This run uses the ASAP7 PDK with modified .lib files. The gates' delay, capacitance and power values were changed, so the results differ from those of the original ASAP7. The other PDK files (.lef, .gds, wire RC) are unchanged.

[config.mk]
export PLATFORM = asap7
export DESIGN_NAME = risc_fetch_unit
export DESIGN_NICKNAME = d
export VERILOG_FILES = /design/src/rtl/risc_fetch_unit.sv
export SDC_FILE = /design/constraint.sdc
export NUM_CORES = 1
export LEC_CHECK = 0
export ABC_CLOCK_PERIOD_IN_PS = 680
export CORE_MARGIN = 1
export CORE_UTILIZATION = 64
export CORNER = WC
export DETAILED_ROUTE_END_ITERATION = 6
export DONT_BUFFER_PORTS = 1
export PLACE_DENSITY = 0.8
export RECOVER_POWER = 25
export SLEW_MARGIN = 20
export SYNTH_ARGS = -nofsm -noshare
export SYNTH_HDL_FRONTEND = slang
export SYNTH_SLANG_ARGS = --single-unit
export WC_NLDM_LIB_FILES = /design/modified/asap7sc7p5t_AO_RVT_SS_nldm_211120.lib /design/modified/asap7sc7p5t_INVBUF_RVT_SS_nldm_220122.lib /design/modified/asap7sc7p5t_OA_RVT_SS_nldm_211120.lib /design/modified/asap7sc7p5t_SIMPLE_RVT_SS_nldm_211120.lib /design/modified/asap7sc7p5t_SEQ_RVT_SS_nldm_220123.lib
[constraint.sdc]
# times in ps, capacitances in fF
create_clock -name clk -period 680 [get_ports clk]
set_input_delay 0 -clock clk [delete_from_list [all_inputs] [get_ports clk]]
set_output_delay 0 -clock clk [all_outputs]
set_load 5 [all_outputs]
[src/rtl/risc_fetch_unit.sv]
// -----------------------------------------------------------------------------
// risc_fetch_unit
//
// Instruction fetch front end. Holds the PC, issues word reads to a
// synchronous instruction memory (1-cycle read latency), buffers the returned
// words in a 2-entry queue and presents the head entry to the decoder on a
// valid/ready interface. Supports branch redirect with flush and stops
// fetching once a HALT opcode is returned.
//
// Parameters
//   PC_W      PC / instruction-memory byte-address width
//   RESET_PC  PC loaded on reset (word aligned)
//   HALT_OP   opcode that stops fetching
//
// Ports
//   clk            single clock, rising edge
//   rst            asynchronous, active-high reset
//   imem_en        read strobe to instruction memory
//   imem_addr      word-aligned byte address of the read
//   imem_rdata     read data, valid the cycle after imem_en=1
//   instr_valid    head-of-queue instruction is available
//   instr_ready    decoder accepts the head this cycle
//   instr          head instruction word
//   opcode         instr[31:26]
//   instr_pc       PC of the head instruction
//   branch_taken   one-cycle redirect request
//   branch_target  redirect PC (bits [1:0] ignored)
//   halted         fetcher is in the HALTED state
// -----------------------------------------------------------------------------
module risc_fetch_unit #(
   parameter int              PC_W     = 16,
   parameter logic [PC_W-1:0] RESET_PC = '0,
   parameter logic [5:0]      HALT_OP  = 6'b111111
) (
   input  logic            clk,
   input  logic            rst,
   output logic            imem_en,
   output logic [PC_W-1:0] imem_addr,
   input  logic [31:0]     imem_rdata,
   output logic            instr_valid,
   input  logic            instr_ready,
   output logic [31:0]     instr,
   output logic [5:0]      opcode,
   output logic [PC_W-1:0] instr_pc,
   input  logic            branch_taken,
   input  logic [PC_W-1:0] branch_target,
   output logic            halted
);

   typedef enum logic [1:0] {
      S_IDLE   = 2'd0,
      S_FETCH  = 2'd1,
      S_HALTED = 2'd2
   } state_t;

   // ---------------------------------------------------------------------------
   // State
   // ---------------------------------------------------------------------------
   state_t          r_state;
   logic [PC_W-1:0] r_pc;
   logic            r_inflight;     // a read was issued last cycle; data is on imem_rdata now
   logic [PC_W-1:0] r_inflight_pc;  // PC of that read
   logic [1:0]      r_count;        // queue occupancy, 0..2
   logic [31:0]     r_q_instr [2];  // entry 0 is always the head
   logic [PC_W-1:0] r_q_pc    [2];

   // ---------------------------------------------------------------------------
   // Control
   // ---------------------------------------------------------------------------
   state_t          w_next_state;
   logic            w_push;
   logic            w_pop;
   logic            w_issue;
   logic            w_halt_hit;
   logic [2:0]      w_slots;
   logic [5:0]      w_ret_op;
   logic [PC_W-1:0] w_target;

   // Low two bits of the target are masked rather than sliced so the whole
   // port stays in use.
   assign w_target = branch_target & ~PC_W'(3);
   assign w_ret_op = imem_rdata[31:26];

   // NOTE: every signal written here gets a default first, so no path through
   // the block leaves a value unassigned and no latch is inferred.
   always_comb begin
      w_next_state = r_state;
      w_push       = 1'b0;
      w_pop        = 1'b0;
      w_issue      = 1'b0;
      w_halt_hit   = 1'b0;
      w_slots      = {1'b0, r_count} + {2'b00, r_inflight};

      // A returning read is kept only while still fetching and not being
      // flushed. A read issued in the cycle HALT was detected returns in
      // HALTED and is dropped here, which is how it gets squashed.
      w_push     = r_inflight && (r_state == S_FETCH) && !branch_taken;
      w_halt_hit = w_push && (w_ret_op == HALT_OP);

      // Redirect has priority over pop, enqueue and issue.
      w_pop = (r_count != 2'd0) && instr_ready && !branch_taken;

      // Queue entries plus the in-flight read must stay within 2 after this
      // cycle. The slot freed by a pop in this same cycle is counted, which
      // keeps one instruction per cycle flowing while the decoder is ready.
      if ((r_state == S_FETCH) && !branch_taken &&
          (w_slots < (3'd2 + {2'b00, w_pop}))) begin
         w_issue = 1'b1;
      end

      unique case (r_state)
         S_IDLE:   w_next_state = S_FETCH;
         S_FETCH: begin
            if (branch_taken)    w_next_state = S_FETCH;
            else if (w_halt_hit) w_next_state = S_HALTED;
         end
         S_HALTED: begin
            if (branch_taken) w_next_state = S_FETCH;
         end
         default:  w_next_state = S_IDLE;
      endcase
   end

   // ---------------------------------------------------------------------------
   // State register
   // ---------------------------------------------------------------------------
   // NOTE: sequential state is updated with non-blocking assignments so every
   // register samples the pre-edge values regardless of statement order.
   always_ff @(posedge clk or posedge rst) begin
      if (rst) r_state <= S_IDLE;
      else     r_state <= w_next_state;
   end

   // ---------------------------------------------------------------------------
   // PC and in-flight tag
   // ---------------------------------------------------------------------------
   always_ff @(posedge clk or posedge rst) begin
      if (rst) begin
         r_pc          <= RESET_PC;
         r_inflight    <= 1'b0;
         r_inflight_pc <= '0;
      end else begin
         if (branch_taken) r_pc <= w_target;
         else if (w_issue) r_pc <= r_pc + PC_W'(4);  // wraps modulo 2^PC_W

         r_inflight <= w_issue;
         if (w_issue) r_inflight_pc <= r_pc;
      end
   end

   // ---------------------------------------------------------------------------
   // 2-entry shift queue: entry 0 is the head, entry 1 the tail when full.
   // A flush only clears the count; stale data stays behind invisibly, and the
   // head outputs keep their last value while empty.
   // ---------------------------------------------------------------------------
   // NOTE: the two queue entries are reset because the head drives the
   // instruction outputs directly and those must read 0 out of reset.
   always_ff @(posedge clk or posedge rst) begin
      if (rst) begin
         r_count      <= 2'd0;
         r_q_instr[0] <= '0;
         r_q_instr[1] <= '0;
         r_q_pc[0]    <= '0;
         r_q_pc[1]    <= '0;
      end else if (branch_taken) begin
         r_count <= 2'd0;
      end else begin
         unique case ({w_push, w_pop})
            2'b10: begin
               if (r_count == 2'd0) begin
                  r_q_instr[0] <= imem_rdata;
                  r_q_pc[0]    <= r_inflight_pc;
               end else begin
                  r_q_instr[1] <= imem_rdata;
                  r_q_pc[1]    <= r_inflight_pc;
               end
               r_count <= r_count + 2'd1;
            end
            2'b01: begin
               if (r_count == 2'd2) begin
                  r_q_instr[0] <= r_q_instr[1];
                  r_q_pc[0]    <= r_q_pc[1];
               end
               r_count <= r_count - 2'd1;
            end
            2'b11: begin
               if (r_count == 2'd2) begin
                  r_q_instr[0] <= r_q_instr[1];
                  r_q_pc[0]    <= r_q_pc[1];
                  r_q_instr[1] <= imem_rdata;
                  r_q_pc[1]    <= r_inflight_pc;
               end else begin
                  r_q_instr[0] <= imem_rdata;
                  r_q_pc[0]    <= r_inflight_pc;
               end
            end
            default: ;
         endcase
      end
   end

   // ---------------------------------------------------------------------------
   // Outputs
   // ---------------------------------------------------------------------------
   assign imem_en     = w_issue;
   assign imem_addr   = r_pc;
   assign instr_valid = (r_count != 2'd0);
   assign instr       = r_q_instr[0];
   assign opcode      = r_q_instr[0][31:26];
   assign instr_pc    = r_q_pc[0];
   assign halted      = (r_state == S_HALTED);

endmodule

[asap7_excerpts/config.mk]
# Some lines of asap7/config.mk
# The design's config.mk overrides what is set with ?=.
export DONT_USE_CELLS          = *x1p*_ASAP7* *xp*_ASAP7*
export DONT_USE_CELLS          += SDF* ICG*
export PLACE_DENSITY ?= 0.60
export MIN_ROUTING_LAYER       ?= M2
export MIN_CLK_ROUTING_LAYER   ?= M4
export MAX_ROUTING_LAYER       ?= M7
[asap7_excerpts/tech.lef]
# Some lines of asap7/lef/asap7_tech_1x_201209.lef
LAYER M1
  TYPE ROUTING ;
  DIRECTION VERTICAL ;
  PITCH 0.036 ;
  WIDTH 0.018 ;
END M1
LAYER M2
  TYPE ROUTING ;
  DIRECTION HORIZONTAL ;
  WIDTH 0.018 ;
  PITCH 0.045 0.036 ;
END M2
LAYER M3
  TYPE ROUTING ;
  DIRECTION VERTICAL ;
  PITCH 0.036 ;
  WIDTH 0.018 ;
END M3
LAYER M4
  TYPE ROUTING ;
  DIRECTION HORIZONTAL ;
  PITCH 0.048 ;
  WIDTH 0.024 ;
END M4
LAYER M5
  TYPE ROUTING ;
  DIRECTION VERTICAL ;
  PITCH 0.048 ;
  WIDTH 0.024 ;
END M5
LAYER M6
  TYPE ROUTING ;
  DIRECTION HORIZONTAL ;
  PITCH 0.064 ;
  WIDTH 0.032 ;
END M6
LAYER M7
  TYPE ROUTING ;
  DIRECTION VERTICAL ;
  PITCH 0.064 ;
  WIDTH 0.032 ;
  TYPE ROUTING ;
  DIRECTION VERTICAL ;
END M7
# Some lines of asap7/lef/asap7sc7p5t_28_R_1x_220121a.lef
SITE asap7sc7p5t
  CLASS CORE ;
  SIZE 0.054 BY 0.270 ;
END asap7sc7p5t
[asap7_excerpts/setRC.tcl]
# Some lines of asap7/setRC.tcl
# Resistance in kohm and capacitance in fF, per um of wire. Final timing uses extracted values instead.
set_layer_rc -layer M2 -resistance 4.62311E-02 -capacitance 1.84542E-01
set_layer_rc -layer M3 -resistance 3.63251E-02 -capacitance 1.53955E-01
set_layer_rc -layer M4 -resistance 2.03083E-02 -capacitance 1.89434E-01
set_layer_rc -layer M5 -resistance 1.93005E-02 -capacitance 1.71593E-01
set_layer_rc -layer M6 -resistance 1.18619E-02 -capacitance 1.76146E-01
set_layer_rc -layer M7 -resistance 1.25311E-02 -capacitance 1.47030E-01
set_wire_rc -signal -resistance 3.23151E-02 -capacitance 1.73323E-01
set_wire_rc -clock -resistance 5.13971E-02 -capacitance 1.44549E-01
[asap7_excerpts/modified/cells.lib]
/* modified .lib (not the original values) */
/* An excerpt, not the whole library; the values are the modified ones that the flow read. Cells:
   for some kinds of gate, the type with the most instances after synthesis (run 1). It also covers
   part of the worst setup path after layout (run 1). Delay tables are given for some arcs of that
   path, cut to the rows and columns near its slews and loads. Where several tables fit an arc's
   edges, the slowest sets its delay; tables that set no delay on this path are left out. The other
   tables are samples, cut to their first index points. All files have the units and conditions of
   the first. Everything else is left out. */
/* /design/modified/asap7sc7p5t_AO_RVT_SS_nldm_211120.lib (modified) */
library (asap7sc7p5t_AO_RVT_SS_nldm_211120) {
  delay_model : table_lookup;
  capacitive_load_unit (1,ff);
  leakage_power_unit : "1pW";
  time_unit : "1ps";
  voltage_unit : "1V";
  nom_voltage : 0.63;
  lu_table_template (delay_template_7x7_x1) {
    variable_1 : input_net_transition;
    variable_2 : total_output_net_capacitance;
  }
  power_lut_template (power_template_7x7_x1) {
    variable_1 : input_transition_time;
    variable_2 : total_output_net_capacitance;
  }
  cell (AO21x1_ASAP7_75t_R) {
    area : 0.08748;
    leakage_power () {
      value : 1483.88;
    }
    pin (Y) {
      direction : output;
      function : "(A1 * A2) + (B)";
      max_capacitance : 46.08;
      internal_power () {
        related_pin : "B";
        when : "(!A1 * !A2)";
        rise_power (power_template_7x7_x1) {
          index_1 ("5, 10, 20");
          index_2 ("0.72, 1.44, 2.88");
          values ( \
            "0.078439, 0.0810122, 0.0829787", \
            "0.0761669, 0.0788396, 0.080992", \
            "0.0719894, 0.0743542, 0.077032" \
          );
        }
      }
    }
    pin (A1) {
      direction : input;
      capacitance : 0.591682;
    }
    pin (A2) {
      direction : input;
      capacitance : 0.60749;
    }
    pin (B) {
      direction : input;
      capacitance : 0.608512;
    }
  }
  cell (AO222x2_ASAP7_75t_R) {
    area : 0.17496;
    pin (Y) {
      direction : output;
      function : "(A1 * A2) + (B1 * B2) + (C1 * C2)";
      max_capacitance : 92.16;
      timing () {
        related_pin : "C1";
        timing_sense : positive_unate;
        timing_type : combinational;
        when : "(A1 * !A2 * B1 * !B2 * C2)";
        cell_fall (delay_template_7x7_x1) {
          index_1 ("10, 20, 40, 80");
          index_2 ("1.44, 2.88");
          values ( \
            "90.7172, 100.75", \
            "93.8218, 103.846", \
            "101.078, 111.099", \
            "117.897, 127.854" \
          );
        }
      }
    }
    pin (A1) {
      direction : input;
      capacitance : 0.581754;
    }
    pin (A2) {
      direction : input;
      capacitance : 0.547448;
    }
    pin (B1) {
      direction : input;
      capacitance : 0.578221;
    }
    pin (B2) {
      direction : input;
      capacitance : 0.529278;
    }
    pin (C1) {
      direction : input;
      capacitance : 0.629564;
    }
    pin (C2) {
      direction : input;
      capacitance : 0.57969;
    }
  }
}
/* /design/modified/asap7sc7p5t_INVBUF_RVT_SS_nldm_220122.lib (modified) */
library (asap7sc7p5t_INVBUF_RVT_SS_nldm_211120) {
  lu_table_template (delay_template_7x7_x1) {
    variable_1 : input_net_transition;
    variable_2 : total_output_net_capacitance;
  }
  power_lut_template (power_template_7x7_x1) {
    variable_1 : input_transition_time;
    variable_2 : total_output_net_capacitance;
  }
  cell (BUFx2_ASAP7_75t_R) {
    area : 0.0729;
    leakage_power () {
      value : 1471;
    }
    pin (Y) {
      direction : output;
      function : "A";
      max_capacitance : 92.16;
      timing () {
        related_pin : "A";
        timing_sense : positive_unate;
        timing_type : combinational;
        cell_fall (delay_template_7x7_x1) {
          index_1 ("20, 40");
          index_2 ("1.44, 2.88, 5.76");
          values ( \
            "46.1418, 52.6498, 63.7101", \
            "55.9849, 62.5037, 73.52" \
          );
        }
      }
      internal_power () {
        related_pin : "A";
        rise_power (power_template_7x7_x1) {
          index_1 ("5, 10");
          index_2 ("1.44, 2.88");
          values ( \
            "0.110917, 0.115969", \
            "0.109383, 0.114266" \
          );
        }
      }
    }
    pin (A) {
      direction : input;
      capacitance : 0.43559;
    }
  }
  cell (INVx1_ASAP7_75t_R) {
    area : 0.04374;
    leakage_power () {
      value : 961.735;
    }
    pin (Y) {
      direction : output;
      function : "!A";
      max_capacitance : 46.08;
      timing () {
        related_pin : "A";
        timing_sense : negative_unate;
        timing_type : combinational;
        cell_rise (delay_template_7x7_x1) {
          index_1 ("5, 10");
          index_2 ("0.72, 1.44");
          values ( \
            "10.7309, 15.7932", \
            "12.6419, 17.7391" \
          );
        }
      }
    }
    pin (A) {
      direction : input;
      capacitance : 0.648218;
    }
  }
}
/* /design/modified/asap7sc7p5t_OA_RVT_SS_nldm_211120.lib (modified) */
library (asap7sc7p5t_OA_RVT_SS_nldm_211120) {
  lu_table_template (delay_template_7x7_x1) {
    variable_1 : input_net_transition;
    variable_2 : total_output_net_capacitance;
  }
  cell (OA211x2_ASAP7_75t_R) {
    area : 0.11664;
    leakage_power () {
      value : 2401.85;
    }
    pin (Y) {
      direction : output;
      function : "(A1 * B * C) + (A2 * B * C)";
      max_capacitance : 92.16;
    }
    pin (A1) {
      direction : input;
      capacitance : 0.438942;
    }
    pin (A2) {
      direction : input;
      capacitance : 0.466961;
    }
    pin (B) {
      direction : input;
      capacitance : 0.353994;
    }
    pin (C) {
      direction : input;
      capacitance : 0.363901;
    }
  }
  cell (OA31x2_ASAP7_75t_R) {
    area : 0.2187;
    pin (Y) {
      direction : output;
      function : "(A1 * B1) + (A2 * B1) + (A3 * B1)";
      max_capacitance : 92.16;
      timing () {
        related_pin : "A3";
        timing_sense : positive_unate;
        timing_type : combinational;
        cell_fall (delay_template_7x7_x1) {
          index_1 ("10, 20, 40");
          index_2 ("1.44, 2.88");
          values ( \
            "52.1379, 59.6097", \
            "55.3012, 62.7769", \
            "62.7445, 70.1791" \
          );
        }
      }
    }
    pin (A1) {
      direction : input;
      capacitance : 0.796516;
    }
    pin (A2) {
      direction : input;
      capacitance : 0.800647;
    }
    pin (A3) {
      direction : input;
      capacitance : 0.973967;
    }
    pin (B1) {
      direction : input;
      capacitance : 0.452173;
    }
  }
}
/* /design/modified/asap7sc7p5t_SIMPLE_RVT_SS_nldm_211120.lib (modified) */
library (asap7sc7p5t_SIMPLE_RVT_SS_nldm_211120) {
  lu_table_template (delay_template_7x7_x1) {
    variable_1 : input_net_transition;
    variable_2 : total_output_net_capacitance;
  }
  cell (AND3x1_ASAP7_75t_R) {
    area : 0.08748;
    leakage_power () {
      value : 1191.16;
    }
    pin (Y) {
      direction : output;
      function : "(A * B * C)";
      max_capacitance : 46.08;
      timing () {
        related_pin : "A";
        timing_sense : positive_unate;
        timing_type : combinational;
        cell_rise (delay_template_7x7_x1) {
          index_1 ("5, 10, 20");
          index_2 ("0.72, 1.44");
          values ( \
            "33.0103, 39.0153", \
            "34.2563, 40.2259", \
            "37.1125, 43.0997" \
          );
        }
      }
    }
    pin (A) {
      direction : input;
      capacitance : 0.630968;
    }
    pin (B) {
      direction : input;
      capacitance : 0.587803;
    }
    pin (C) {
      direction : input;
      capacitance : 0.586894;
    }
  }
  cell (NAND2x1_ASAP7_75t_R) {
    area : 0.08748;
    leakage_power () {
      value : 1162.69;
    }
    pin (Y) {
      direction : output;
      function : "(!A) + (!B)";
      max_capacitance : 46.08;
      timing () {
        related_pin : "A";
        timing_sense : negative_unate;
        timing_type : combinational;
        cell_rise (delay_template_7x7_x1) {
          index_1 ("5, 10");
          index_2 ("0.72, 1.44, 2.88");
          values ( \
            "19.776, 26.0467, 38.3239", \
            "21.9483, 28.2728, 40.601" \
          );
        }
      }
    }
    pin (A) {
      direction : input;
      capacitance : 0.758417;
    }
    pin (B) {
      direction : input;
      capacitance : 0.758044;
    }
  }
  cell (NOR2x1_ASAP7_75t_R) {
    area : 0.08748;
    leakage_power () {
      value : 1568.93;
    }
    pin (Y) {
      direction : output;
      function : "(!A * !B)";
      max_capacitance : 46.08;
      timing () {
        related_pin : "A";
        timing_sense : negative_unate;
        timing_type : combinational;
        cell_rise (delay_template_7x7_x1) {
          index_1 ("5, 10, 20");
          index_2 ("0.72, 1.44, 2.88");
          values ( \
            "12.4108, 16.5494, 24.7362", \
            "13.8634, 18.0326, 26.2531", \
            "16.378, 20.5784, 28.8489" \
          );
        }
      }
    }
    pin (A) {
      direction : input;
      capacitance : 0.987215;
    }
    pin (B) {
      direction : input;
      capacitance : 1.00344;
    }
  }
  cell (OR2x2_ASAP7_75t_R) {
    area : 0.08748;
    leakage_power () {
      value : 1743.62;
    }
    pin (Y) {
      direction : output;
      function : "(A) + (B)";
      max_capacitance : 92.16;
    }
    pin (A) {
      direction : input;
      capacitance : 0.41154;
    }
    pin (B) {
      direction : input;
      capacitance : 0.423534;
    }
  }
  cell (OR5x1_ASAP7_75t_R) {
    area : 0.11664;
    pin (Y) {
      direction : output;
      function : "(A) + (B) + (C) + (D) + (E)";
      max_capacitance : 46.08;
      timing () {
        related_pin : "D";
        timing_sense : positive_unate;
        timing_type : combinational;
        cell_fall (delay_template_7x7_x1) {
          index_1 ("20, 40, 80, 160");
          index_2 ("1.44, 2.88, 5.76");
          values ( \
            "102.024, 116.347, 139.462", \
            "106.231, 120.543, 143.674", \
            "113.497, 127.766, 150.877", \
            "123.45, 138.445, 162.153" \
          );
        }
      }
    }
    pin (A) {
      direction : input;
      capacitance : 0.42026;
    }
    pin (B) {
      direction : input;
      capacitance : 0.378223;
    }
    pin (C) {
      direction : input;
      capacitance : 0.376879;
    }
    pin (D) {
      direction : input;
      capacitance : 0.377992;
    }
    pin (E) {
      direction : input;
      capacitance : 0.410353;
    }
  }
  cell (TIEHIx1_ASAP7_75t_R) {
    area : 0.04374;
    leakage_power () {
      value : 0.778679;
    }
    pin (H) {
      direction : output;
      function : "1";
    }
  }
  cell (XNOR2x2_ASAP7_75t_R) {
    area : 0.16038;
    leakage_power () {
      value : 2919.16;
    }
    pin (Y) {
      direction : output;
      function : "(A * B) + (!A * !B)";
      max_capacitance : 92.16;
      timing () {
        related_pin : "A";
        timing_sense : positive_unate;
        timing_type : combinational;
        when : "B";
        cell_rise (delay_template_7x7_x1) {
          index_1 ("5, 10, 20");
          index_2 ("1.44, 2.88, 5.76");
          values ( \
            "29.9701, 35.5011, 45.0577", \
            "31.2139, 36.7468, 46.3043", \
            "33.6653, 39.1881, 48.7486" \
          );
        }
      }
    }
    pin (A) {
      direction : input;
      capacitance : 0.793928;
    }
    pin (B) {
      direction : input;
      capacitance : 0.755736;
    }
  }
}
/* /design/modified/asap7sc7p5t_SEQ_RVT_SS_nldm_220123.lib (modified) */
library (asap7sc7p5t_SEQ_RVT_SS_nldm_220123) {
  lu_table_template (delay_template_7x7) {
    variable_1 : input_net_transition;
    variable_2 : total_output_net_capacitance;
  }
  power_lut_template (passive_power_template_7x1) {
    variable_1 : input_transition_time;
  }
  cell (DFFASRHQNx1_ASAP7_75t_R) {
    area : 0.37908;
    leakage_power () {
      value : 5045.53;
    }
    pin (QN) {
      direction : output;
      function : "IQN";
      max_capacitance : 46.08;
      timing () {
        related_pin : "CLK";
        timing_sense : non_unate;
        timing_type : rising_edge;
        cell_fall (delay_template_7x7) {
          index_1 ("20, 40");
          index_2 ("2.88, 5.76");
          values ( \
            "99.584, 118.28", \
            "105.876, 124.559" \
          );
        }
      }
    }
    pin (CLK) {
      direction : input;
      capacitance : 0.360205;
      internal_power () {
        when : "(!D * !RESETN * !SETN * !QN)";
        rise_power (passive_power_template_7x1) {
          index_1 ("5, 10");
          values ( \
            "0.229249, 0.227552" \
          );
        }
      }
    }
    pin (D) {
      direction : input;
      capacitance : 0.438083;
    }
    pin (RESETN) {
      direction : input;
      capacitance : 0.584341;
    }
    pin (SETN) {
      direction : input;
      capacitance : 0.85192;
    }
    ff (IQN,IQNN) {
      clear : "!SETN";
      clocked_on : "CLK";
      next_state : "!D";
      preset : "!RESETN";
    }
  }
}
The following results are with the modified .lib, not the original.
# ---- The excerpt's cells in the synthesized netlist (run 1)
# cell count total_area_um2
set synth_cells_by_type {}
lappend synth_cells_by_type {DFFASRHQNx1 125 47.385}
lappend synth_cells_by_type {AO21x1 119 10.410}
lappend synth_cells_by_type {INVx1 105 4.593}
lappend synth_cells_by_type {BUFx2 97 7.071}
lappend synth_cells_by_type {AND3x1 46 4.024}
lappend synth_cells_by_type {OA211x2 36 4.199}
lappend synth_cells_by_type {NOR2x1 9 0.787}
lappend synth_cells_by_type {OA31x2 8 1.750}
lappend synth_cells_by_type {NAND2x1 8 0.700}
lappend synth_cells_by_type {OR2x2 7 0.612}
lappend synth_cells_by_type {AO222x2 4 0.700}
lappend synth_cells_by_type {OR5x1 3 0.350}
lappend synth_cells_by_type {XNOR2x2 1 0.160}
lappend synth_cells_by_type {TIEHIx1 1 0.044}
lappend synth_cells_by_type {{types not in the excerpt (22)} 139 16.373}
lappend synth_cells_by_type {total 708 99.159}

# ---- Cell delays on the worst setup path of the routed design (run 1)
# Loads are pin plus wire capacitance. Wire resistance can move a delay away from a plain table lookup.
dict set report layout_launch {
  path_kind {register to register}
  launch_clock_arrival_ps 168.7
}
# cell arc edges wire_delay_in_ps in_slew_ps output_load_fF arc_delay_ps
set layout_arcs {}
lappend layout_arcs {DFFASRHQNx1 CLK->QN rise->fall 0.0 29.4 4.81 114.7}
lappend layout_arcs {OR5x1 D->Y fall->fall 0.3 75.1 5.35 146.4}
lappend layout_arcs {OR5x1 E->Y fall->fall 0.5 97.1 3.52 135.2}
lappend layout_arcs {OR2x2 B->Y fall->fall 0.2 73.5 1.04 66.3}
lappend layout_arcs {OA31x2 A3->Y fall->fall 0.1 22.1 0.71 52.3}
lappend layout_arcs {AO222x2 C1->Y fall->fall 0.1 24.4 0.52 89.0}
lappend layout_arcs {BUFx2 A->Y fall->fall 0.0 30.7 0.59 47.6}
dict set report layout_capture {
  arrival_time_ps 821.5
  t_required_ps 838.6
  path_slack_ps 17.1
}

The following results are with the modified .lib, not the original.
==> impl_metrics.xml, run 1 <==
<?xml version="1.0" encoding="UTF-8"?>
<metrics>
  <group name="yosys">
    <metric name="ys.flop_type" unit="">DFFASRHQNx1</metric>
    <metric name="avgSynthCellArea" unit="um^2">0.1401</metric>
    <metric name="synth_comb_area_leader" unit="">compound AO/OA/AOI/OAI gates</metric>
    <metric name="seq_area_frac_synth" unit="%">47.79</metric>
    <metric name="synth-xor-area-share" unit="%">0.1617</metric>
    <metric name="count_of_unique_library_cells_instantiated_by_yosys" unit="">36</metric>
    <metric name="yosysTopAreaCell" unit="">DFFASRHQNx1</metric>
    <metric name="yosys.area_share.adder" unit="%">0</metric>
    <metric name="netlist_area_before_placement" unit="um^2">99.16</metric>
    <metric name="synth-seq-cells" unit="">125</metric>
    <metric name="post_synth_inst_count" unit="">708</metric>
    <metric name="postSynth.asyncResetShare" unit="%">100.0</metric>
    <metric name="post_synth_main_area_contributors" unit="">DFFASRHQNx1, AO21x1, BUFx2, INVx1, OA211x2</metric>
    <metric name="synthesized_area_fraction_occupied_by_ao_oa_aoi_and_oai_cells" unit="%">28.66</metric>
    <metric name="synth_simple_gate_area_share" unit="%">9.410</metric>
    <metric name="yosys_warnings" unit="">1</metric>
    <metric name="synth_top_cell_area_share" unit="%">47.79</metric>
  </group>
  <group name="flow_run">
    <metric name="number_of_violations_of_the_max_capacitance_limit" unit="">0</metric>
  </group>
  <group name="floorplan">
    <metric name="io-pin-count" unit="">125</metric>
    <metric name="die_area" unit="um^2">208.7</metric>
    <metric name="start_util" unit="%">65.71</metric>
    <metric name="chipHeight" unit="um">14.45</metric>
    <metric name="core.rowCount" unit="">45</metric>
    <metric name="dieWidth" unit="um">14.45</metric>
    <metric name="core_area" unit="um^2">150.9</metric>
  </group>
  <group name="clock_network">
    <metric name="cts_max_level" unit="">4</metric>
    <metric name="root_buffer" unit="">BUFx4</metric>
    <metric name="clock-sinks" unit="">125</metric>
    <metric name="cts_buf_count" unit="">17</metric>
    <metric name="cts.path.max_buffers" unit="">2</metric>
    <metric name="clock_tree_from_tritoncts" unit="">built</metric>
    <metric name="clock_latency" unit="ps">169</metric>
    <metric name="clkTransAtPathRegs" unit="ps">29</metric>
  </group>
  <group name="critical_path">
    <metric name="timing.critical_path.required" unit="ps">839</metric>
    <metric name="regToRegSetupSlack" unit="ps">17</metric>
    <metric name="critical_path.reg2reg.endpoint" unit="">imem_addr[12]</metric>
    <metric name="arrival" unit="ps">821</metric>
    <metric name="endpoint_kind" unit="">register</metric>
    <metric name="worst-setup-path-type" unit="">reg -&gt; reg</metric>
    <metric name="critical_path_peak_fanout" unit="">6</metric>
    <metric name="worstSetupStartpointType" unit="">register</metric>
    <metric name="rr_worst_depth" unit="">6</metric>
    <metric name="timing.rr.start" unit="">imem_addr[5]</metric>
  </group>
  <group name="cells_and_area">
    <metric name="layout_commonest_cell" unit="">BUFx2</metric>
    <metric name="postLayoutCoreUtil" unit="%">79.83</metric>
    <metric name="postLayoutCellArea" unit="um^2">120.5</metric>
    <metric name="num_antenna_cells" unit="">0</metric>
    <metric name="post_route_cells_drive_above_1_share" unit="%">37.17</metric>
    <metric name="final_net_count" unit="">1015</metric>
    <metric name="area_delta_synth_final" unit="%">21.48</metric>
    <metric name="final_cell_mix" unit="">BUFx2, DFFASRHQNx1, TIEHIx1, AO21x1, INVx1</metric>
  </group>
  <group name="sta">
    <metric name="rsz0062_at_grt" unit="">no</metric>
    <metric name="timing_max_transition_violations_final" unit="">127</metric>
    <metric name="clock_skew" unit="ps">9.685</metric>
    <metric name="fin_crit_sh" unit="%">97.48</metric>
    <metric name="clock.fmax" unit="MHz">1509</metric>
    <metric name="period_needed" unit="ps">662.9</metric>
    <metric name="fin_hold_ws" unit="ps">7.398</metric>
    <metric name="max_slew.worst_pin.slew" unit="ps">505.5</metric>
    <metric name="totalNegativeSetupSlack" unit="ps">0</metric>
    <metric name="timing.max_slew.rel_slack" unit="%">-57.97</metric>
    <metric name="final_hold_viol_count" unit="">0</metric>
    <metric name="setup_violations" unit="">0</metric>
  </group>
  <group name="drt">
    <metric name="drtAntennaViolNets" unit="">0</metric>
    <metric name="drc" unit="">0</metric>
    <metric name="route.detailed.vias_per_inst" unit="">7.216</metric>
    <metric name="routed-wl-m4" unit="um">329</metric>
    <metric name="route.m3.wl" unit="um">1084</metric>
    <metric name="vias" unit="">7678</metric>
    <metric name="drt_first_iter_violations" unit="">259</metric>
    <metric name="drt_first_pass_iters" unit="">4</metric>
    <metric name="wl_per_cell" unit="um">2.032</metric>
    <metric name="postRouteWirelength" unit="um">2162</metric>
    <metric name="route.layer.m2.wl" unit="um">664</metric>
  </group>
  <group name="place">
    <metric name="place_hpwl" unit="um">1278</metric>
    <metric name="io_buffer_count" unit="">0</metric>
    <metric name="finalWeightedCongestion" unit="">0.5528</metric>
    <metric name="dpl_cell_area" unit="um^2">100.3</metric>
  </group>
  <group name="grt">
    <metric name="grt_pass1_vias" unit="">6935</metric>
    <metric name="grt_first_pass_wirelength" unit="um">3411</metric>
    <metric name="global_route.usage.total" unit="%">12.55</metric>
    <metric name="grt_remaining_overflow" unit="">0</metric>
    <metric name="grt_max_degree" unit="">64</metric>
  </group>
  <group name="hold_path">
    <metric name="worst_hold_path.endpoint" unit="">r_count[1]</metric>
    <metric name="holdCritStartpoint" unit="">branch_taken</metric>
    <metric name="hold_path.class" unit="">in -&gt; reg</metric>
    <metric name="whs_path_depth" unit="">4</metric>
  </group>
  <group name="power_and_ir_drop">
    <metric name="power.ir.vdd_worst" unit="mV">1.821</metric>
    <metric name="design_power_total" unit="uW">579.1</metric>
    <metric name="total_leakage_power" unit="uW">1.122</metric>
    <metric name="power.density_cell_area" unit="nW/um^2">4807</metric>
  </group>
  <group name="run_status">
    <metric name="outcome" unit="">finished with violations</metric>
    <metric name="violations_in_the_final_reports" unit="">slew limit</metric>
  </group>
</metrics>
worst max-delay path, stage by stage (launching register included):
cell and delay (ps):
DFFASRHQNx1 115, OR5x1 146, OR5x1 135, OR2x2 66, OA31x2 52, AO222x2 89
BUFx2 48
registers in the layout, summed over array words and instances, names as in the netlist:
signal and count:
imem_addr 14, instr 32, instr_pc 14, r_count 2
r_inflight 1, r_inflight_pc 14, r_q_instr 32, r_q_pc 14
r_state 2
Yosys cell counts, drive strengths merged (8+ instances only):
| library cell | count |
|---|---|
| AO21 | 119 |
| DFFASRHQN | 125 |
| NAND2 | 10 |
| AND3 | 46 |
| BUF | 116 |
| NOR2 | 9 |
| INV | 105 |
| AND2 | 9 |
| AOI21 | 29 |
| AOI211 | 15 |
| OA21 | 35 |
| OA211 | 36 |
| OA31 | 8 |
cell families (layout without fill, tap and decap cells):
kind of cell | after synthesis | in the layout
other | 2 | 129
XOR/XNOR | 1 | 1
flip-flops | 125 | 125
AND/OR/NAND/NOR | 101 | 101
AO/OA/AOI/OAI | 258 | 258
buffers and inverters | 221 | 360
layer usage:
metal  global-route usage, %  share of wire [%]
M6                         0                  0
M7                         0                  0
M4                     4.263                 15
M3                     25.76                 50
M5                     3.733                3.9
M2                     27.93                 31
stage by stage:
stage | setup slack [ps] | cells
after floorplan | 87.52 | 835
after global placement | 82.74 | 829
after detailed placement | 74.25 | 829
after CTS | 20.67 | 1035
after global routing | 4.793 | 1064
final | 17.14 | 1064
layout make-up:
type,count,area [um^2]
clock buffers,27,5.030
clock inverters,3,0.1895
fillers,651,30.44
inverters,105,4.593
multi-input cells,360,37.94
flip-flops and latches,125,47.39
well taps,90,2.624
tie cells,129,5.642
repair buffers,225,17.06
how the worst max path moves through the flow:
stage	start	end	cells after the start
after global routing	imem_addr[5]	imem_addr[12]	6
after floorplan	imem_addr[2]	imem_addr[12]	7
after detailed placement	imem_addr[5]	imem_addr[12]	5
after CTS	r_count[0]	imem_en	6
final	imem_addr[5]	imem_addr[12]	6
after global placement	imem_addr[5]	imem_addr[12]	5
where the power goes:
part / internal [uW] / total, uW / switching [uW]
Combinational: 70.4 / 173 / 102
Clock: 97.1 / 154 / 56.5
Sequential: 229 / 252 / 23.5
Total: 396 / 579 / 182
what timing repair did:
item                                   4_1_cts  5_1_grt
endpoints found under the hold margin      176       21
hold buffers                               175       24
setup buffers                                1        5
setup endpoints to repair                    1        1
pin swaps                                    1        0
Note: power is estimated with default switching activity, not from simulation.
==> run 2, diff against run 1 <==
- ABC_CLOCK_PERIOD_IN_PS: 680 -> unset
- PLACE_DENSITY: 0.8 -> unset
- PLACE_DENSITY_LB_ADDON: unset -> 0.05
The following results are with the modified .lib, not the original.
==> run 2 against run 1 <==
The run still ends with slew limit unresolved. Non-clock buffer count rose by 5. Highest routed layer unchanged. Utilization rose by 0.68 points. Clock skew rose by 0.38 ps. Critical endpoint unchanged.
==> impl_metrics.xml, run 2 (synthesized netlist as in run 1, its figures left out) <==
<?xml version="1.0" encoding="UTF-8"?>
<metrics>
  <group name="run_status">
    <metric name="outcome" unit="">finished with violations</metric>
    <metric name="violations_in_the_final_reports" unit="">slew limit</metric>
  </group>
  <group name="sta">
    <metric name="period_needed" unit="ps">669.3</metric>
    <metric name="setup_violations" unit="">0</metric>
    <metric name="fin_crit_sh" unit="%">98.43</metric>
    <metric name="max_slew.worst_pin.slew" unit="ps">562.1</metric>
    <metric name="rsz0062_at_grt" unit="">no</metric>
    <metric name="clock_skew" unit="ps">10.07</metric>
    <metric name="timing_max_transition_violations_final" unit="">127</metric>
    <metric name="timing.max_slew.rel_slack" unit="%">-75.65</metric>
    <metric name="final_hold_viol_count" unit="">0</metric>
    <metric name="clock.fmax" unit="MHz">1494</metric>
    <metric name="layout_setup_ws" unit="ps">10.70</metric>
  </group>
  <group name="grt">
    <metric name="grt_max_degree" unit="">72</metric>
    <metric name="global_route.usage.total" unit="%">12.63</metric>
    <metric name="grt_first_pass_wirelength" unit="um">3427</metric>
    <metric name="grt_pass1_vias" unit="">6843</metric>
    <metric name="grt_remaining_overflow" unit="">0</metric>
  </group>
  <group name="critical_path">
    <metric name="crit_chain" unit="">OR5x1, OR5x1, OR2x2, OA31x2, AO222x2, BUFx2</metric>
    <metric name="rr_worst_depth" unit="">6</metric>
    <metric name="critical_path_peak_fanout" unit="">6</metric>
    <metric name="critical_path.reg2reg.endpoint" unit="">imem_addr[12]</metric>
    <metric name="endpoint_kind" unit="">register</metric>
    <metric name="critical_path.most_common_cell" unit="">OR5x1</metric>
    <metric name="critPathSlowestCell" unit="">OR5x1</metric>
    <metric name="worstSetupStartpointType" unit="">register</metric>
    <metric name="slowest_delay" unit="ps">150</metric>
    <metric name="arrival" unit="ps">827</metric>
    <metric name="worst_setup_path_startpoint" unit="">imem_addr[5]</metric>
    <metric name="worst_setup_path_endpoint" unit="">imem_addr[12]</metric>
    <metric name="regToRegSetupSlack" unit="ps">11</metric>
    <metric name="timing.rr.start" unit="">imem_addr[5]</metric>
    <metric name="worst-setup-path-type" unit="">reg -&gt; reg</metric>
    <metric name="timing.critical_path.required" unit="ps">838</metric>
  </group>
  <group name="drt">
    <metric name="drt_first_iter_violations" unit="">246</metric>
    <metric name="drt_first_pass_iters" unit="">4</metric>
    <metric name="vias" unit="">7680</metric>
    <metric name="postRouteWirelength" unit="um">2193</metric>
    <metric name="route.detailed.vias_per_inst" unit="">7.178</metric>
    <metric name="drc" unit="">0</metric>
    <metric name="wl_per_cell" unit="um">2.050</metric>
    <metric name="drtAntennaViolNets" unit="">0</metric>
  </group>
  <group name="flow_run">
    <metric name="number_of_violations_of_the_max_capacitance_limit" unit="">0</metric>
  </group>
  <group name="cells_and_area">
    <metric name="layout_commonest_cell" unit="">BUFx2</metric>
    <metric name="area_of_combinational_cells_with_multiple_inputs" unit="um^2">37.94</metric>
    <metric name="fillCellCount" unit="">663</metric>
    <metric name="fin_cells" unit="">1070</metric>
    <metric name="area_delta_synth_final" unit="%">22.51</metric>
    <metric name="postLayoutCoreUtil" unit="%">80.50</metric>
    <metric name="post_route_cells_drive_above_1_share" unit="%">37.55</metric>
    <metric name="num_antenna_cells" unit="">0</metric>
    <metric name="final_cell_mix" unit="">BUFx2, DFFASRHQNx1, TIEHIx1, AO21x1, INVx1</metric>
    <metric name="final_net_count" unit="">1020</metric>
    <metric name="seq_area" unit="um^2">47.39</metric>
  </group>
  <group name="place">
    <metric name="place_hpwl" unit="um">1275</metric>
    <metric name="finalWeightedCongestion" unit="">0.5572</metric>
    <metric name="post-place-cells" unit="">830</metric>
    <metric name="io_buffer_count" unit="">0</metric>
    <metric name="dp_worst_setup_slack" unit="ps">-15.54</metric>
  </group>
  <group name="power_and_ir_drop">
    <metric name="power.density_cell_area" unit="nW/um^2">4799</metric>
    <metric name="total_leakage_power" unit="uW">1.143</metric>
    <metric name="power.ir.vdd_worst" unit="mV">1.980</metric>
    <metric name="design_power_total" unit="uW">583.0</metric>
  </group>
  <group name="floorplan">
    <metric name="io-pin-count" unit="">125</metric>
    <metric name="core.rowCount" unit="">45</metric>
    <metric name="start_util" unit="%">65.71</metric>
    <metric name="dieWidth" unit="um">14.45</metric>
    <metric name="chipHeight" unit="um">14.45</metric>
    <metric name="die_area" unit="um^2">208.7</metric>
    <metric name="core_area" unit="um^2">150.9</metric>
  </group>
  <group name="hold_path">
    <metric name="hold_path.class" unit="">in -&gt; reg</metric>
  </group>
  <group name="clock_network">
    <metric name="root_buffer" unit="">BUFx4</metric>
    <metric name="clkTransAtPathRegs" unit="ps">29</metric>
    <metric name="cts.path.max_buffers" unit="">2</metric>
    <metric name="clock-sinks" unit="">125</metric>
    <metric name="clock_latency" unit="ps">169</metric>
    <metric name="cts_buf_count" unit="">17</metric>
    <metric name="clock_tree_from_tritoncts" unit="">built</metric>
    <metric name="cts_max_level" unit="">4</metric>
  </group>
</metrics>
==> run 2: cell count changes in the layout (fill, tap and decap cells not counted) <==
cell,before,now
BUFx12,0,2
INVx3,1,0
BUFx10,20,23
BUFx2,202,207
BUFx6f,5,3
INVx2,2,1
==> run 2: power breakdown <==
| part | switching, uW | total (uW) | internal [uW] |
|---|---|---|---|
| logic | 99.7 | 166 | 65.7 |
| registers | 23.8 | 253 | 229 |
| clock network | 56.0 | 164 | 108 |
| total | 179 | 583 | 402 |
==> run 2: critical path, delay by kind of cell (launching register included) <==
family | cells | cell delay, ps
AO/OA/AOI/OAI | 2 | 141
buffers and inverters | 1 | 49
flip-flops | 1 | 116
AND/OR/NAND/NOR | 3 | 351
==> run 2: through the flow <==
stage          instance area (um^2)  setup TNS (ps)  hold slack [ps]
6_report                      121.5               0            9.032
5_1_grt                       121.5               0            1.476
4_1_cts                       119.1               0           -33.55
3_5_place_dp                  100.5          -30.20          -0.8201
3_3_place_gp                  100.1               0           -1.111
2_1_floorplan                 104.7               0            28.56
==> run 2: what timing repair did <==
item / 4_1_cts / 5_1_grt
pin swaps: 1 / 0
hold endpoints to repair: 235 / 30
setup buffers: 2 / 3
setup endpoints to repair: 3 / 2
hold buffers: 173 / 31
==> run 2: layout make-up <==
cell class | instances | area share (%)
multi-input combinational | 360 | 31.23
clock inverter | 1 | 0.04801
clock buffer | 30 | 4.645
tap | 90 | 2.160
timing repair buffer | 230 | 14.49
sequential | 125 | 39.01
tie | 129 | 4.645
inverter | 105 | 3.781
==> run 2: worst min-delay path by stage <==
stage | end | from | cells after the start
floorplan | r_q_instr[0] | imem_rdata[0] | 1
global placement | r_count[1] | branch_taken | 1
detailed placement | r_count[1] | branch_taken | 1
CTS | r_q_instr[20] | imem_rdata[20] | 4
global route | r_q_instr[21] | imem_rdata[21] | 5
finish | r_count[1] | branch_taken | 4
==> run 2: metal layers <==
metal	vias to the layer above	wire [um]	track usage [%]	share of wire [%]
M5	0	90	3.792	4.1
M6	0	0	0	0
M7	-	0	0	0
M1	2741	-	-	-
M2	4119	672	28.39	31
M4	104	326	4.432	15
M3	716	1104	25.55	50
==> run 3, diff against run 2 <==
- clock period: 680 -> 769 ps (I/O delays scaled with it)
The following results are with the modified .lib, not the original.
==> run 3 against run 2 <==
The flow still finishes with violations (slew limit). Hold slack lost 1.2 ps. Clock skew down 0.95 ps. Utilization shrank 0.41 points. Critical path type unchanged. Highest routed layer unchanged.
==> impl_metrics.xml, run 3 (synthesized netlist as in run 1, its figures left out) <==
<?xml version="1.0" encoding="UTF-8"?>
<metrics>
  <group name="sta">
    <metric name="max_slew.worst_pin.slew" unit="ps">524.0</metric>
    <metric name="rsz0062_at_grt" unit="">no</metric>
    <metric name="timing.max_slew.rel_slack" unit="%">-63.74</metric>
    <metric name="setup_violations" unit="">0</metric>
    <metric name="fin_crit_sh" unit="%">88.84</metric>
    <metric name="totalNegativeSetupSlack" unit="ps">0</metric>
    <metric name="period_needed" unit="ps">683.1</metric>
    <metric name="final_hold_viol_count" unit="">0</metric>
    <metric name="clock.fmax" unit="MHz">1464</metric>
    <metric name="layout_setup_ws" unit="ps">85.86</metric>
    <metric name="timing_max_transition_violations_final" unit="">127</metric>
    <metric name="clock_skew" unit="ps">9.121</metric>
  </group>
  <group name="clock_network">
    <metric name="clock_tree_from_tritoncts" unit="">built</metric>
    <metric name="cts.path.max_buffers" unit="">2</metric>
    <metric name="clock_latency" unit="ps">169</metric>
    <metric name="clkTransAtPathRegs" unit="ps">29</metric>
    <metric name="root_buffer" unit="">BUFx4</metric>
    <metric name="cts_max_level" unit="">4</metric>
    <metric name="cts_buf_count" unit="">17</metric>
    <metric name="clock-sinks" unit="">125</metric>
    <metric name="postCtsSetupRepairBufs" unit="">0</metric>
  </group>
  <group name="cells_and_area">
    <metric name="num_antenna_cells" unit="">0</metric>
    <metric name="final_net_count" unit="">1014</metric>
    <metric name="fillCellCount" unit="">662</metric>
    <metric name="layout_commonest_cell" unit="">BUFx2</metric>
    <metric name="area_delta_synth_final" unit="%">21.89</metric>
    <metric name="post_route_cells_drive_above_1_share" unit="%">37.17</metric>
    <metric name="final_cell_mix" unit="">BUFx2, DFFASRHQNx1, TIEHIx1, AO21x1, INVx1</metric>
  </group>
  <group name="place">
    <metric name="dp_worst_setup_slack" unit="ps">113.8</metric>
    <metric name="place_hpwl" unit="um">1276</metric>
    <metric name="finalWeightedCongestion" unit="">0.5595</metric>
    <metric name="io_buffer_count" unit="">0</metric>
  </group>
  <group name="critical_path">
    <metric name="worstSetupStartpointType" unit="">register</metric>
    <metric name="timing.critical_path.required" unit="ps">908</metric>
    <metric name="endpoint_kind" unit="">register</metric>
    <metric name="slowest_delay" unit="ps">128</metric>
    <metric name="crit_chain" unit="">AND2x2, AO32x1, AOI21x1, OA31x2, AO221x1, BUFx2, BUFx2</metric>
    <metric name="arrival" unit="ps">822</metric>
    <metric name="critical_path.most_common_cell" unit="">BUFx2</metric>
    <metric name="critPathSlowestCell" unit="">AOI21x1</metric>
    <metric name="worst-setup-path-type" unit="">reg -&gt; reg</metric>
    <metric name="critical_path_peak_fanout" unit="">11</metric>
    <metric name="regToRegSetupSlack" unit="ps">86</metric>
  </group>
  <group name="run_status">
    <metric name="violations_in_the_final_reports" unit="">slew limit</metric>
    <metric name="outcome" unit="">finished with violations</metric>
  </group>
  <group name="floorplan">
    <metric name="core.rowCount" unit="">45</metric>
    <metric name="core_area" unit="um^2">150.9</metric>
    <metric name="chipHeight" unit="um">14.45</metric>
    <metric name="die_area" unit="um^2">208.7</metric>
    <metric name="dieWidth" unit="um">14.45</metric>
    <metric name="start_util" unit="%">65.71</metric>
    <metric name="io-pin-count" unit="">125</metric>
  </group>
  <group name="drt">
    <metric name="postRouteWirelength" unit="um">2180</metric>
    <metric name="wl_per_cell" unit="um">2.049</metric>
    <metric name="routed-wl-m4" unit="um">313</metric>
    <metric name="drtAntennaViolNets" unit="">0</metric>
    <metric name="route.detailed.vias_per_inst" unit="">7.145</metric>
    <metric name="drt_first_iter_violations" unit="">290</metric>
    <metric name="route.layer.m2.wl" unit="um">693</metric>
    <metric name="vias" unit="">7602</metric>
    <metric name="route.m3.wl" unit="um">1091</metric>
    <metric name="drc" unit="">0</metric>
    <metric name="drt_first_pass_iters" unit="">4</metric>
  </group>
  <group name="grt">
    <metric name="grt_pass1_vias" unit="">6801</metric>
    <metric name="grt_remaining_overflow" unit="">0</metric>
    <metric name="global_route.usage.total" unit="%">12.47</metric>
    <metric name="grt_max_degree" unit="">65</metric>
    <metric name="grt_first_pass_wirelength" unit="um">3398</metric>
  </group>
  <group name="power_and_ir_drop">
    <metric name="power.density_cell_area" unit="nW/um^2">4337</metric>
    <metric name="design_power_total" unit="uW">524.3</metric>
    <metric name="total_leakage_power" unit="uW">1.129</metric>
    <metric name="power.ir.vdd_worst" unit="mV">1.467</metric>
  </group>
  <group name="hold_path">
    <metric name="hold_path.class" unit="">in -&gt; reg</metric>
  </group>
  <group name="flow_run">
    <metric name="number_of_violations_of_the_max_capacitance_limit" unit="">0</metric>
  </group>
</metrics>
## run 3: worst paths after layout
kind                                 from           endpoint  cells past startpoint
max in group asynchronous             rst  r_inflight_pc[13]                      5
max                            r_count[0]       imem_addr[7]                      7
min reg2reg                     r_q_pc[5]          r_q_pc[5]                      1
max reg2reg                    r_count[0]       imem_addr[7]                      7
min                        imem_rdata[18]          instr[18]                      5
min in group asynchronous             rst        instr_pc[5]                      5
## run 3: stage by stage
stage | util, % | cell area [um^2] | std cells | hold WS [ps]
finish | 80.10 | 120.9 | 1064 | 7.826
global placement | 66.19 | 99.89 | 824 | -1.549
floorplan | - | 104.7 | 835 | 28.56
global route | 80.10 | 120.9 | 1064 | 1.293
CTS | 78.28 | 118.1 | 1027 | -66.11
detailed placement | 66.19 | 99.89 | 824 | 0.4975
## run 3: timing repair
action                                  4_1_cts  5_1_grt
endpoints found under the setup margin        0        0
endpoints found under the hold margin       178       20
hold buffers                                172       33
## run 3: worst max-delay path: cells and delay by family (launching register included)
family          cells  cell delay, ps
buf+inv             2              81
flops               1             128
simple gates        1              53
compound gates      4             389
## run 3: per-layer routing
| metal | track usage [%] | part of all wire [%] |
|---|---|---|
| M7 | 0 | 0 |
| M6 | 0 | 0 |
| M5 | 3.576 | 3.8 |
| M4 | 3.546 | 14 |
| M3 | 25.35 | 50 |
| M2 | 28.85 | 32 |
## run 3: report_power, final
part           leakage, uW  total, uW  internal [uW]  switching (uW)
clock               0.0882        143           93.0            49.9
sequential           0.392        224            202            21.3
combinational        0.648        157           66.0            90.8
## run 3: layout make-up
class                      instances  area (um^2)  share of cell area (%)
tap                               90        2.624                   2.171
sequential                       125        47.39                   39.20
clock buffer                      29        5.482                   4.536
tie                              129        5.642                   4.668
timing repair buffer             224        17.09                   14.14
multi-input combinational        360        37.94                   31.39
clock inverter                     2       0.1166                 0.09650
inverter                         105        4.593                   3.800
